==> config.mk <==
export PLATFORM = ihp-sg13g2
export DESIGN_NAME = ksa_serial_add32
export DESIGN_NICKNAME = d
export VERILOG_FILES = /design/src/rtl/ksa_pkg.sv /design/src/rtl/ksa8_cin.sv /design/src/rtl/ksa_serial_add32.sv
export SDC_FILE = /design/constraint.sdc
export NUM_CORES = 1
export LEC_CHECK = 0
export BUFFER_PORTS_ARGS = -buffer_cell sg13g2_buf_2
export CORE_ASPECT_RATIO = 1.5
export CORE_UTILIZATION = 40
export DETAILED_ROUTE_END_ITERATION = 12
export PLACE_DENSITY = 0.61
export SETUP_SLACK_MARGIN = 0.1
export SYNTH_ARGS = -nofsm -noshare
export SYNTH_HDL_FRONTEND = slang
export SYNTH_SLANG_ARGS = --single-unit
==> constraint.sdc <==
create_clock -name clk -period 4.4 [get_ports clk]
set_input_delay 0.88 -clock clk [delete_from_list [all_inputs] [get_ports clk]]
set_output_delay 0.88 -clock clk [all_outputs]
set_load 0.01 [all_outputs]
==> src/rtl/ksa_pkg.sv <==
// Shared types and constants for the byte-serial Kogge-Stone add/subtract sequencer.
package ksa_pkg;

   localparam int BYTE_W = 8;

   typedef enum logic [1:0] {
      IDLE,
      RUN,
      DONE
   } state_t;

endpackage

==> src/rtl/ksa8_cin.sv <==
// 8-bit Kogge-Stone adder slice with carry-in; also exposes the carry into the top bit
// so the sequencer can derive signed overflow.
module ksa8_cin
   import ksa_pkg::*;
(
   input  logic [BYTE_W-1:0] a,
   input  logic [BYTE_W-1:0] b,
   input  logic              cin,
   output logic [BYTE_W-1:0] sum,
   output logic              cout,
   output logic              c_msb
);

   logic [BYTE_W-1:0] p_bit;
   logic [BYTE_W-1:0] g;
   logic [BYTE_W-1:0] p;
   logic [BYTE_W-1:0] g_nxt;
   logic [BYTE_W-1:0] p_nxt;

   // Square cells, then log2(8) prefix levels. Once a group already reaches bit 0
   // (which includes cin), only its generate matters, so those nodes are triangles.
   always_comb begin
      p_bit = a ^ b;
      g     = a & b;
      p     = p_bit;
      g[0]  = g[0] | (p[0] & cin);
      g_nxt = g;
      p_nxt = p;
      for (int d = 1; d < BYTE_W; d = d * 2) begin
         g_nxt = g;
         p_nxt = p;
         for (int i = d; i < BYTE_W; i++) begin
            g_nxt[i] = g[i] | (p[i] & g[i-d]);
            if (i >= 2 * d) begin
               p_nxt[i] = p[i] & p[i-d];
            end
         end
         g = g_nxt;
         p = p_nxt;
      end
   end

   assign sum   = p_bit ^ {g[BYTE_W-2:0], cin};
   assign cout  = g[BYTE_W-1];
   assign c_msb = g[BYTE_W-2];

endmodule

==> src/rtl/ksa_serial_add32.sv <==
// Byte-serial wide add/subtract: one shared 8-bit Kogge-Stone slice processes the operands
// LSB byte first, chaining the carry through a register, and returns sum plus flags.
module ksa_serial_add32
   import ksa_pkg::*;
#(
   parameter int BYTES = 4
) (
   input  logic                  clk,
   input  logic                  rst_n,
   input  logic                  in_valid,
   output logic                  in_ready,
   input  logic [8*BYTES-1:0]    in_a,
   input  logic [8*BYTES-1:0]    in_b,
   input  logic                  in_sub,
   output logic                  out_valid,
   input  logic                  out_ready,
   output logic [8*BYTES-1:0]    out_sum,
   output logic                  out_cout,
   output logic                  out_ovf,
   output logic                  out_zero
);

   localparam int N     = BYTE_W * BYTES;
   localparam int IDX_W = $clog2(BYTES);
   localparam logic [IDX_W-1:0] LAST_IDX = IDX_W'(BYTES - 1);

   state_t            state;
   state_t            state_next;
   logic [N-1:0]      a_reg;
   logic [N-1:0]      b_reg;
   logic              carry;
   logic [IDX_W-1:0]  idx;
   logic              accept;
   logic              last_byte;
   logic [N-1:0]      sum_next;
   logic [BYTE_W-1:0] slice_sum;
   logic              slice_cout;
   logic              slice_msb;

   ksa8_cin u_slice (
      .a     (a_reg[BYTE_W*idx +: BYTE_W]),
      .b     (b_reg[BYTE_W*idx +: BYTE_W]),
      .cin   (carry),
      .sum   (slice_sum),
      .cout  (slice_cout),
      .c_msb (slice_msb)
   );

   always_comb begin
      state_next = state;
      in_ready   = 1'b0;
      case (state)
         IDLE: begin
            in_ready = 1'b1;
            if (in_valid) begin
               state_next = RUN;
            end
         end
         RUN: begin
            if (idx == LAST_IDX) begin
               state_next = DONE;
            end
         end
         DONE: begin
            if (out_ready) begin
               in_ready   = 1'b1;
               state_next = in_valid ? RUN : IDLE;
            end
         end
         default: state_next = IDLE;
      endcase
   end

   assign accept    = in_valid & in_ready;
   assign last_byte = (state == RUN) && (idx == LAST_IDX);
   assign out_valid = (state == DONE);

   // The zero flag must see the final byte, which is only landing in out_sum this cycle.
   always_comb begin
      sum_next = out_sum;
      sum_next[BYTE_W*idx +: BYTE_W] = slice_sum;
   end

   always_ff @(posedge clk or negedge rst_n) begin
      if (!rst_n) begin
         state <= IDLE;
      end else begin
         state <= state_next;
      end
   end

   always_ff @(posedge clk or negedge rst_n) begin
      if (!rst_n) begin
         a_reg    <= '0;
         b_reg    <= '0;
         carry    <= 1'b0;
         idx      <= '0;
         out_sum  <= '0;
         out_cout <= 1'b0;
         out_ovf  <= 1'b0;
         out_zero <= 1'b0;
      end else if (accept) begin
         a_reg <= in_a;
         b_reg <= in_sub ? ~in_b : in_b;
         carry <= in_sub;
         idx   <= '0;
      end else if (state == RUN) begin
         out_sum <= sum_next;
         carry   <= slice_cout;
         if (last_byte) begin
            out_cout <= slice_cout;
            out_ovf  <= slice_msb ^ slice_cout;
            out_zero <= (sum_next == '0);
         end else begin
            idx <= idx + 1'b1;
         end
      end
   end

endmodule

==> flow_summary.json, run 1 <==
{
  "outcome": "complete, but fails checks",
  "violations": "max-fanout violations",
  "first_global_vias": 4357,
  "drc_errors": 0,
  "rows": 50,
  "layout_commonest_cell": "buf_2",
  "synth-main-ff-cell": "dfrbpq_1",
  "cp.arrival_ps": 2770,
  "min_period_over_period_pct": 59.25,
  "worst_slack_ps": 1793,
  "die_w_um": 163.6,
  "slew_headroom_pct": 83.51,
  "avgSynthCellArea_um2": 20.45,
  "cts_buffer_depth": 2,
  "vias": 4017,
  "wl_um": 19120,
  "cts_tree": "done",
  "grt_max_degree": 17,
  "cts_hold_buf": 0,
  "cts_sinks": 104,
  "numCtsBuffers": 17,
  "tightest_slew_ps": 413.5,
  "finalHoldViolations": 0,
  "postRouteAntennaNets": 0,
  "rsz0062_at_grt": "false",
  "initial_core_util_pct": 40.95,
  "final-setup-viol-count": 0,
  "clk_pin_slew_ps": 30,
  "portBuffers": 105,
  "synthToLayoutAreaGrowth_pct": 17.19,
  "antennaDiodeCount": 0,
  "final_nets": 696,
  "cts_setup_buffers": 0,
  "period_minus_slack_ps": 2607,
  "fillers": 1384,
  "finalClockSkew_ps": 4.489,
  "worst-path-max-fanout": 7,
  "seq_area_frac_synth_pct": 51.36,
  "gp_congestion": 0.5194,
  "dp_cells": 608,
  "place_hpwl_um": 15140,
  "grt_pass1_wl_um": 29610,
  "taps": 0,
  "crit_chain": "buf_1, buf_1, mux4_1, xor2_1, nand2_1, a221oi_1, or3_1, nand3b_1, a221oi_1, nand4_1, o21ai_1",
  "clk_root_buffer_cell": "buf_8",
  "syn_area_um2": 9919,
  "multi_input_area_um2": 4373,
  "drive_above_1_share_pct": 21.96,
  "antenna_found_initial": 0,
  "dieArea_um2": 37270,
  "final_cell_mix": "buf_2, dfrbpq_1, mux2_1",
  "grt_use_total_pct": 7.070,
  "post_cts_resize_count": 0,
  "drv_fanout": 1,
  "cp-start-kind": "register",
  "synth_seq_cells": 104,
  "slew_violations": 0,
  "viasPerCell": 6.346,
  "slowest_delay_ps": 380,
  "max_clock_freq_mhz": 383.6,
  "worst_hold_path_type": "register to register",
  "cp-end-kind": "register",
  "maxCapViolations": 0,
  "regArea_um2": 5095,
  "worstPathRequired_ps": 4560,
  "critical_path_class": "register to register",
  "drt_first_iter_violations": 238,
  "synth.distinct_cells": 38,
  "placeableCoreArea_um2": 24220,
  "yosys_warnings": 1,
  "pin_count": 106,
  "cpMaxStageDelayCell": "mux4_1",
  "overflow": 0,
  "syn_nets": 554,
  "dr.pass1.iters": 4,
  "clock_latency_ps": 300,
  "fin_cells": 633,
  "fp.dieH_um": 227.9,
  "place_ws_ps": 1839,
  "htreeDepth": 4,
  "fin_setup_tns_ps": 0,
  "syn_inst": 485,
  "post_drt_wl_per_cell_um": 30.20
}
==> final cells by class <==
class                   instances  area share [%]
clock buffers                  17           6.446
flip-flops and latches        104           43.83
repair buffers                154           11.25
inverters                      10          0.4838
multi-input cells             340           37.61
clock inverters                 8          0.3746
==> path summary, 6_finish.rpt <==
kind                       cells past startpoint                   from  slack [ps]                     end
setup / recovery                              11     idx[0]$_DFFE_PN0P_        1790    out_zero$_DFFE_PN0P_
hold reg to reg                                2  b_reg[27]$_DFFE_PN0P_         280   b_reg[27]$_DFFE_PN0P_
setup reg to reg                              11     idx[0]$_DFFE_PN0P_        1790    out_zero$_DFFE_PN0P_
min in group asynchronous                      1                  rst_n         820   a_reg[30]$_DFFE_PN0P_
max in group asynchronous                      5                  rst_n        2510  out_sum[0]$_DFFE_PN0P_
hold / removal                                 2  b_reg[27]$_DFFE_PN0P_         280   b_reg[27]$_DFFE_PN0P_
==> cells in the mapped netlist (6+ instances only) <==
cell type	instances	share of area [%]
xnor2_1	41	6.0
inv_1	9	0.49
o21ai_1	46	4.2
mux4_1	16	6.1
nand3_1	8	0.73
nor4_1	7	0.77
a21oi_1	20	1.8
mux2_1	59	11
nor2_1	28	2.0
dfrbpq_1	104	51
xor2_1	6	0.88
a22oi_1	7	0.77
nor3_1	7	0.64
nand2_1	47	3.4
buf_1	21	1.5
==> worst max-delay path, delay by kind of cell (launching register included) <==
kind            cells  cell delay, ps
mux                 1             380
xor+xnor            1             230
buf+inv             2             550
simple gates        4             600
compound gates      3             500
flops               1             210
==> per-layer routing <==
layer   up-vias  track usage (%)  share of wire [%]  wire [µm]
Metal5        -                0                  0          0
Metal4        0                0                1.9        355
Metal3       59            10.64                 42       8119
Metal2     1856            18.42                 56      10640
Metal1     2102                -                  -          -
==> stage by stage <==
stage	utilization (%)	hold slack (ps)	cell area [µm²]
after CTS	47.99	285.9	11620
final	47.99	283.1	11620
after floorplan	-	262.0	9919
after global placement	44.72	271.8	10830
after detailed placement	44.72	278.0	10830
after global routing	47.99	302.4	11620
==> cells by family after synthesis <==
| group | count (synthesis) | share of synthesized area, % |
|---|---|---|
| and+or+nand+nor | 135 | 12.07 |
| xor gates and xnor gates | 47 | 6.878 |
| muxes | 75 | 16.94 |
| DFF | 104 | 51.36 |
| AOI/OAI and AO/OA | 83 | 8.192 |
| buffers and inverters | 41 | 4.555 |
Power of run 1 is not shown: default switching activity piles up to over one toggle a cycle in this logic, so the estimate is an artifact.
==> run 2: changes to the inputs <==
--- a/config.mk
+++ b/config.mk
@@ -5,6 +5,7 @@
 export SDC_FILE = /design/constraint.sdc
 export NUM_CORES = 1
 export LEC_CHECK = 0
+export ABC_AREA = 1
 export BUFFER_PORTS_ARGS = -buffer_cell sg13g2_buf_2
 export CORE_ASPECT_RATIO = 1.5
 export CORE_UTILIZATION = 40
==> constraint.sdc (replaced) <==
create_clock -name clk -period 2.43 [get_ports clk]
set_input_delay 0.486 -clock clk [delete_from_list [all_inputs] [get_ports clk]]
set_output_delay 0.486 -clock clk [all_outputs]
set_load 0.01 [all_outputs]
==> run 2 against run 1 <==
Net effect:
- the run still ends with max-fanout violations unresolved
- worst setup slack lost 1500 ps
- synthesized cell count grew 15%
- wire length grew 3.0%
- non-clock buffer count grew 22
- maximum frequency grew 20%
==> flow_summary.json, run 2 <==
{
  "synth.cells.most_frequent": "dfrbpq_1, nand2_1, nor2_1",
  "syn_inst": 559,
  "r2r_setup_slack_ps": 260,
  "slowest_delay_ps": 230,
  "place_ws_ps": 173.0,
  "worstHoldEndpoint": "out_sum[24]$_DFFE_PN0P_",
  "whs_path_depth": 2,
  "placeableCoreArea_um2": 23380,
  "vias": 4395,
  "grt_use_total_pct": 7.390,
  "dp_cells": 694,
  "crit_chain": "nor2_2, buf_2, buf_1, a22oi_1, nand3_1, xnor2_1, nand2_1, nand2_2, nand2_2, nand2_2, nand2_2, nand2_2, xnor2_1, a21oi_1, nor2_1, nand2_1, nor2_2, nand2_2, nor2_2, nand2_2, nand2_2",
  "cp-start-kind": "register",
  "clk_root_buffer_cell": "buf_8",
  "violations": "max-fanout violations",
  "startpoint": "idx[0]$_DFFE_PN0P_",
  "synth_most_common_cell": "dfrbpq_1",
  "r2r_end": "out_zero$_DFFE_PN0P_",
  "slew_headroom_pct": 87.91,
  "finalHoldViolations": 0,
  "portBuffers": 105,
  "synth_seq_cells": 104,
  "yosys_warnings": 1,
  "finalClockSkew_ps": 12.78,
  "cpMostUsedCell": "nand2_2",
  "first_global_vias": 4531,
  "taps": 0,
  "layout_commonest_cell": "buf_2",
  "final-setup-viol-count": 0,
  "worst_hold_path_type": "register to register",
  "final_cell_mix": "buf_2, dfrbpq_1, nand2_1",
  "htreeDepth": 4,
  "syn_area_um2": 9656,
  "cpMaxStageDelayCell": "dfrbpq_2",
  "cts_buffer_depth": 2,
  "period_minus_slack_ps": 2168,
  "place_hpwl_um": 16000,
  "drt-metal2-wl_um": 10490,
  "antenna_found_initial": 0,
  "dieArea_um2": 36470,
  "cts_sinks": 104,
  "synth-main-ff-cell": "dfrbpq_1",
  "drv_fanout": 1,
  "clk_pin_slew_ps": 30,
  "min_from": "out_sum[24]$_DFFE_PN0P_",
  "wl_um": 19690,
  "grt_max_degree": 17,
  "overflow": 0,
  "synth.distinct_cells": 29,
  "cts_tree": "done",
  "fp.dieH_um": 225.3,
  "slew_violations": 0,
  "post_drt_wl_per_cell_um": 27.08,
  "drc_errors": 0,
  "final_nets": 790,
  "synth_top_area_cell": "dfrbpq_1",
  "seq_area_frac_synth_pct": 52.77,
  "antennaDiodeCount": 0,
  "cp-end-kind": "register",
  "clock_latency_ps": 310,
  "drt_first_iter_violations": 211,
  "critical_path_class": "register to register",
  "synth_area_leaders": "dfrbpq_1, mux2_1, nand2_1",
  "dr.pass1.iters": 4,
  "maxCapViolations": 0,
  "worst_slack_ps": 262.4,
  "grt_pass1_wl_um": 30340,
  "fin_setup_tns_ps": 0,
  "avgSynthCellArea_um2": 17.27,
  "fin_cells": 727,
  "rr_worst_depth": 21,
  "cp.arrival_ps": 2360,
  "viasPerCell": 6.045,
  "postRouteAntennaNets": 0,
  "min_period_over_period_pct": 89.20,
  "pin_count": 106,
  "synth_top_area_share_pct": 52.77,
  "worst-path-max-fanout": 8,
  "drive_above_1_share_pct": 22.28,
  "dr_wl_metal3_um": 8678,
  "syn_nets": 628,
  "synthToLayoutAreaGrowth_pct": 20.22,
  "initial_core_util_pct": 41.30,
  "regToRegStartpoint": "idx[0]$_DFFE_PN0P_",
  "outcome": "complete, but fails checks",
  "gp_congestion": 0.5345,
  "max_clock_freq_mhz": 461.3,
  "tightest_slew_ps": 303.1,
  "die_w_um": 161.9,
  "wl_metal4_um": 517,
  "rows": 49,
  "cp_num_buf_inv": 2,
  "post-route-util_pct": 49.65,
  "rsz0062_at_grt": "false",
  "path_delay_family": "simple AND/OR/NAND/NOR gates",
  "worstPathRequired_ps": 2620,
  "numCtsBuffers": 17
}
## run 2: changes by cell type in the layout (fill, tap and decap cells not counted), moves of 16 or more
| cell | previous run | this run |
|---|---|---|
| a22oi_1 | 7 | 23 |
| a21oi_1 | 20 | 40 |
| mux2_1 | 59 | 41 |
| nor2_1 | 28 | 57 |
| nand2_1 | 47 | 83 |
| mux4_1 | 16 | 0 |
## run 2: cell type report
class                      count  area [µm²]
clock buffer                  17       749.3
clock inverter                 8       43.55
fill                        1389       11770
inverter                      18       110.7
multi-input combinational    404        4122
sequential                   104        5098
timing repair buffer         176        1484
## run 2: metrics by stage
stage               instance area, µm²  hold slack (ps)
finish                           11610            287.3
global route                     11610            308.8
CTS                              11530            290.6
detailed placement               10740            281.5
global placement                 10740            278.6
floorplan                         9656            265.4
## run 2: logic make-up (layout without fill, tap and decap cells)
kind of cell	count (synthesis)	in the layout	synth area share, %
simple gates	206	206	17.21
buf+inv	51	219	4.623
flops	104	104	52.77
compound gates	115	115	11.38
xor+xnor	42	42	6.314
mux	41	41	7.705
## run 2: worst max-delay path by stage
stage,endpoint,slack [ps],depth (start not counted)
2_1_floorplan,out_zero$_DFFE_PN0P_,610,23
3_3_place_gp,out_zero$_DFFE_PN0P_,240,22
3_5_place_dp,out_zero$_DFFE_PN0P_,170,21
4_1_cts,out_zero$_DFFE_PN0P_,150,21
5_1_grt,out_zero$_DFFE_PN0P_,90,22
6_report,out_zero$_DFFE_PN0P_,260,21
## run 2: metal layers
metal / GRT usage (%) / share of wire [%]
Metal2: 18.78 / 53
Metal3: 11.52 / 44
Metal4: 0 / 2.6
Metal5: 0 / 0.0051
## run 2: worst min-delay path, cell delays in order (launching register included)
cell and delay (ps):
dfrbpq_1 170, inv_1 30, a21oi_1 50
## run 2: what timing repair did
action / CTS / global route
setup buffers: 0 / 8
hold buffers: 0 / 0
gates resized for setup: 0 / 6
endpoints found under the hold margin: 0 / 0
endpoints found under the setup margin: 0 / 2
Power of run 2 is left out for the same reason.
==> run 3: changes to the inputs <==
--- a/config.mk
+++ b/config.mk
@@ -7,10 +7,12 @@
 export LEC_CHECK = 0
 export ABC_AREA = 1
 export BUFFER_PORTS_ARGS = -buffer_cell sg13g2_buf_2
+export CELL_PAD_IN_SITES_DETAIL_PLACEMENT = 2
+export CELL_PAD_IN_SITES_GLOBAL_PLACEMENT = 2
 export CORE_ASPECT_RATIO = 1.5
-export CORE_UTILIZATION = 40
+export CORE_UTILIZATION = 37
 export DETAILED_ROUTE_END_ITERATION = 12
-export PLACE_DENSITY = 0.61
+export PLACE_DENSITY = 0.81
 export SETUP_SLACK_MARGIN = 0.1
 export SYNTH_ARGS = -nofsm -noshare
 export SYNTH_HDL_FRONTEND = slang
==> run 3 against run 2 <==
Net effect:
- the flow still finishes with violations (max-fanout violations)
- design area increased by 0.89%
- non-clock buffer count increased by 9
- via count increased by 4.4%
- register-to-register slack improved by 30 ps
- worst hold slack improved by 1.8 ps
- sequential share of layout area decreased by 0.39 points
- largest cell class unchanged
- cell count increased by 1.2%
- worst setup slack improved by 26 ps
- maximum frequency increased by 1.2%
- die area increased by 6.6%
==> flow_summary.json, run 3 (same netlist as run 2, synthesis figures left out) <==
{
  "vias": 4590,
  "cp-end-kind": "register",
  "layout_commonest_cell": "buf_2",
  "viasPerCell": 6.236,
  "finalClockSkew_ps": 10.29,
  "rr_worst_depth": 21,
  "grt_pass1_wl_um": 36350,
  "final-setup-viol-count": 0,
  "antennaDiodeCount": 0,
  "clk_root_buffer_cell": "buf_8",
  "r2r_setup_slack_ps": 290,
  "r2r_end": "out_zero$_DFFE_PN0P_",
  "fin_cells": 736,
  "maxCapViolations": 0,
  "gp_congestion": 0.5153,
  "busiest_layer": "Metal2",
  "fin_setup_tns_ps": 0,
  "cts_tree": "done",
  "min_period_over_period_pct": 88.11,
  "postRouteAntennaNets": 0,
  "first_global_vias": 4980,
  "regToRegStartpoint": "idx[0]$_DFFE_PN0P_",
  "dr_wl_metal3_um": 9180,
  "critical_path_class": "register to register",
  "rows": 51,
  "fillers": 1647,
  "worst-path-max-fanout": 6,
  "max_clock_freq_mhz": 467.0,
  "overflow": 0,
  "grt_use_total_pct": 8.385,
  "cp.arrival_ps": 2330,
  "cp-start-kind": "register",
  "crit_end": "out_zero$_DFFE_PN0P_",
  "dr.pass1.iters": 4,
  "clock_latency_ps": 300,
  "dieArea_um2": 38860,
  "drv_fanout": 1,
  "tightest_slew_ps": 351.2,
  "drc_errors": 0,
  "clk_pin_slew_ps": 30,
  "die_w_um": 166.9,
  "fp.dieH_um": 232.9,
  "dp_cells": 698,
  "grt_use_metal3_pct": 11.33,
  "wl_um": 23860,
  "numCtsBuffers": 17,
  "htreeDepth": 4,
  "violations": "max-fanout violations",
  "worstPathRequired_ps": 2620,
  "cts_buffer_depth": 2,
  "grt_max_degree": 17,
  "final_nets": 799,
  "outcome": "complete, but fails checks",
  "drt_first_iter_violations": 202,
  "final_cell_mix": "buf_2, dfrbpq_1, nand2_1",
  "period_minus_slack_ps": 2141,
  "slew_violations": 0,
  "slew_headroom_pct": 85.99,
  "taps": 0,
  "drt-metal2-wl_um": 14020,
  "startpoint": "idx[0]$_DFFE_PN0P_",
  "finalHoldViolations": 0,
  "grtUsagemetal2_pct": 23.28,
  "cts_hold_buf": 0,
  "place_hpwl_um": 18720,
  "wl_metal4_um": 665,
  "worst_hold_path_type": "register to register",
  "synthToLayoutAreaGrowth_pct": 21.29,
  "portBuffers": 105,
  "placeableCoreArea_um2": 25350,
  "initial_core_util_pct": 38.09,
  "use_metal4_pct": 0.4452,
  "rsz0062_at_grt": "false",
  "pin_count": 106,
  "cts_sinks": 104,
  "post_drt_wl_per_cell_um": 32.42,
  "antenna_found_initial": 0,
  "drive_above_1_share_pct": 22.83
}
run 3: cell types whose count changed in the layout (fill, tap and decap cells not counted):
cell,before,now
buf_1,62,68
a21oi_1,40,39
a21oi_2,1,2
buf_4,0,1
nand2_1,83,81
buf_2,114,115
buf_8,1,2
nand2_2,16,18
run 3: per-layer routing:
metal | vias to the layer above | part of all wire (%)
Metal1 | 2314 | -
Metal4 | 0 | 2.8
Metal2 | 2182 | 59
Metal5 | - | 0
Metal3 | 94 | 38
run 3: area by class of cell:
| cell class | instances | area (µm²) | area share (%) |
|---|---|---|---|
| Clock buffer | 17 | 749.3 | 6.398 |
| Clock inverter | 8 | 43.55 | 0.3718 |
| Inverter | 18 | 110.7 | 0.9450 |
| Multi-Input combinational cell | 404 | 4135 | 35.31 |
| Sequential cell | 104 | 5098 | 43.53 |
| Timing Repair Buffer | 185 | 1575 | 13.45 |
run 3: what timing repair did:
action / in CTS / in global routing
pin swaps: 2 / 10
setup buffers: 2 / 11
endpoints found under the setup margin: 1 / 5
gates resized for setup: 0 / 11
run 3: through the flow:
step                instance area [µm²]  hold WS (ps)  setup slack (ps)  util (%)
global route                      11710         307.8             72.54     46.19
finish                            11710         289.1             288.8     46.19
CTS                               11590         297.1             104.9     45.71
global placement                  10780         278.4             209.5     42.53
detailed placement                10780         287.3             80.79     42.53
floorplan                          9656         265.4             614.5         -
run 3: how the worst min path moves through the flow:
stage	startpoint	end	cells past startpoint
3_3_place_gp	b_reg[5]$_DFFE_PN0P_	b_reg[5]$_DFFE_PN0P_	2
4_1_cts	out_sum[24]$_DFFE_PN0P_	out_sum[24]$_DFFE_PN0P_	2
5_1_grt	b_reg[19]$_DFFE_PN0P_	b_reg[19]$_DFFE_PN0P_	2
3_5_place_dp	b_reg[7]$_DFFE_PN0P_	b_reg[7]$_DFFE_PN0P_	2
2_1_floorplan	b_reg[25]$_DFFE_PN0P_	b_reg[25]$_DFFE_PN0P_	2
6_report	out_sum[24]$_DFFE_PN0P_	out_sum[24]$_DFFE_PN0P_	2
run 3: critical path, cell delays in order (launching register included):
cell,delay (ps)
dfrbpq_2,210
buf_4,100
inv_4,50
nor2_2,60
buf_8,90
a22oi_1,70
nand3_1,160
xnor2_1,160
nand2_1,100
nand2_2,50
nand2_2,60
nand2_2,50
xnor2_1,110
buf_2,140
a21oi_1,70
nor2_1,130
nand3_1,130
nor2_2,90
nand2_2,50
nor2_2,50
nand2_2,60
nand2_2,30
Power of run 3 is left out for the same reason.
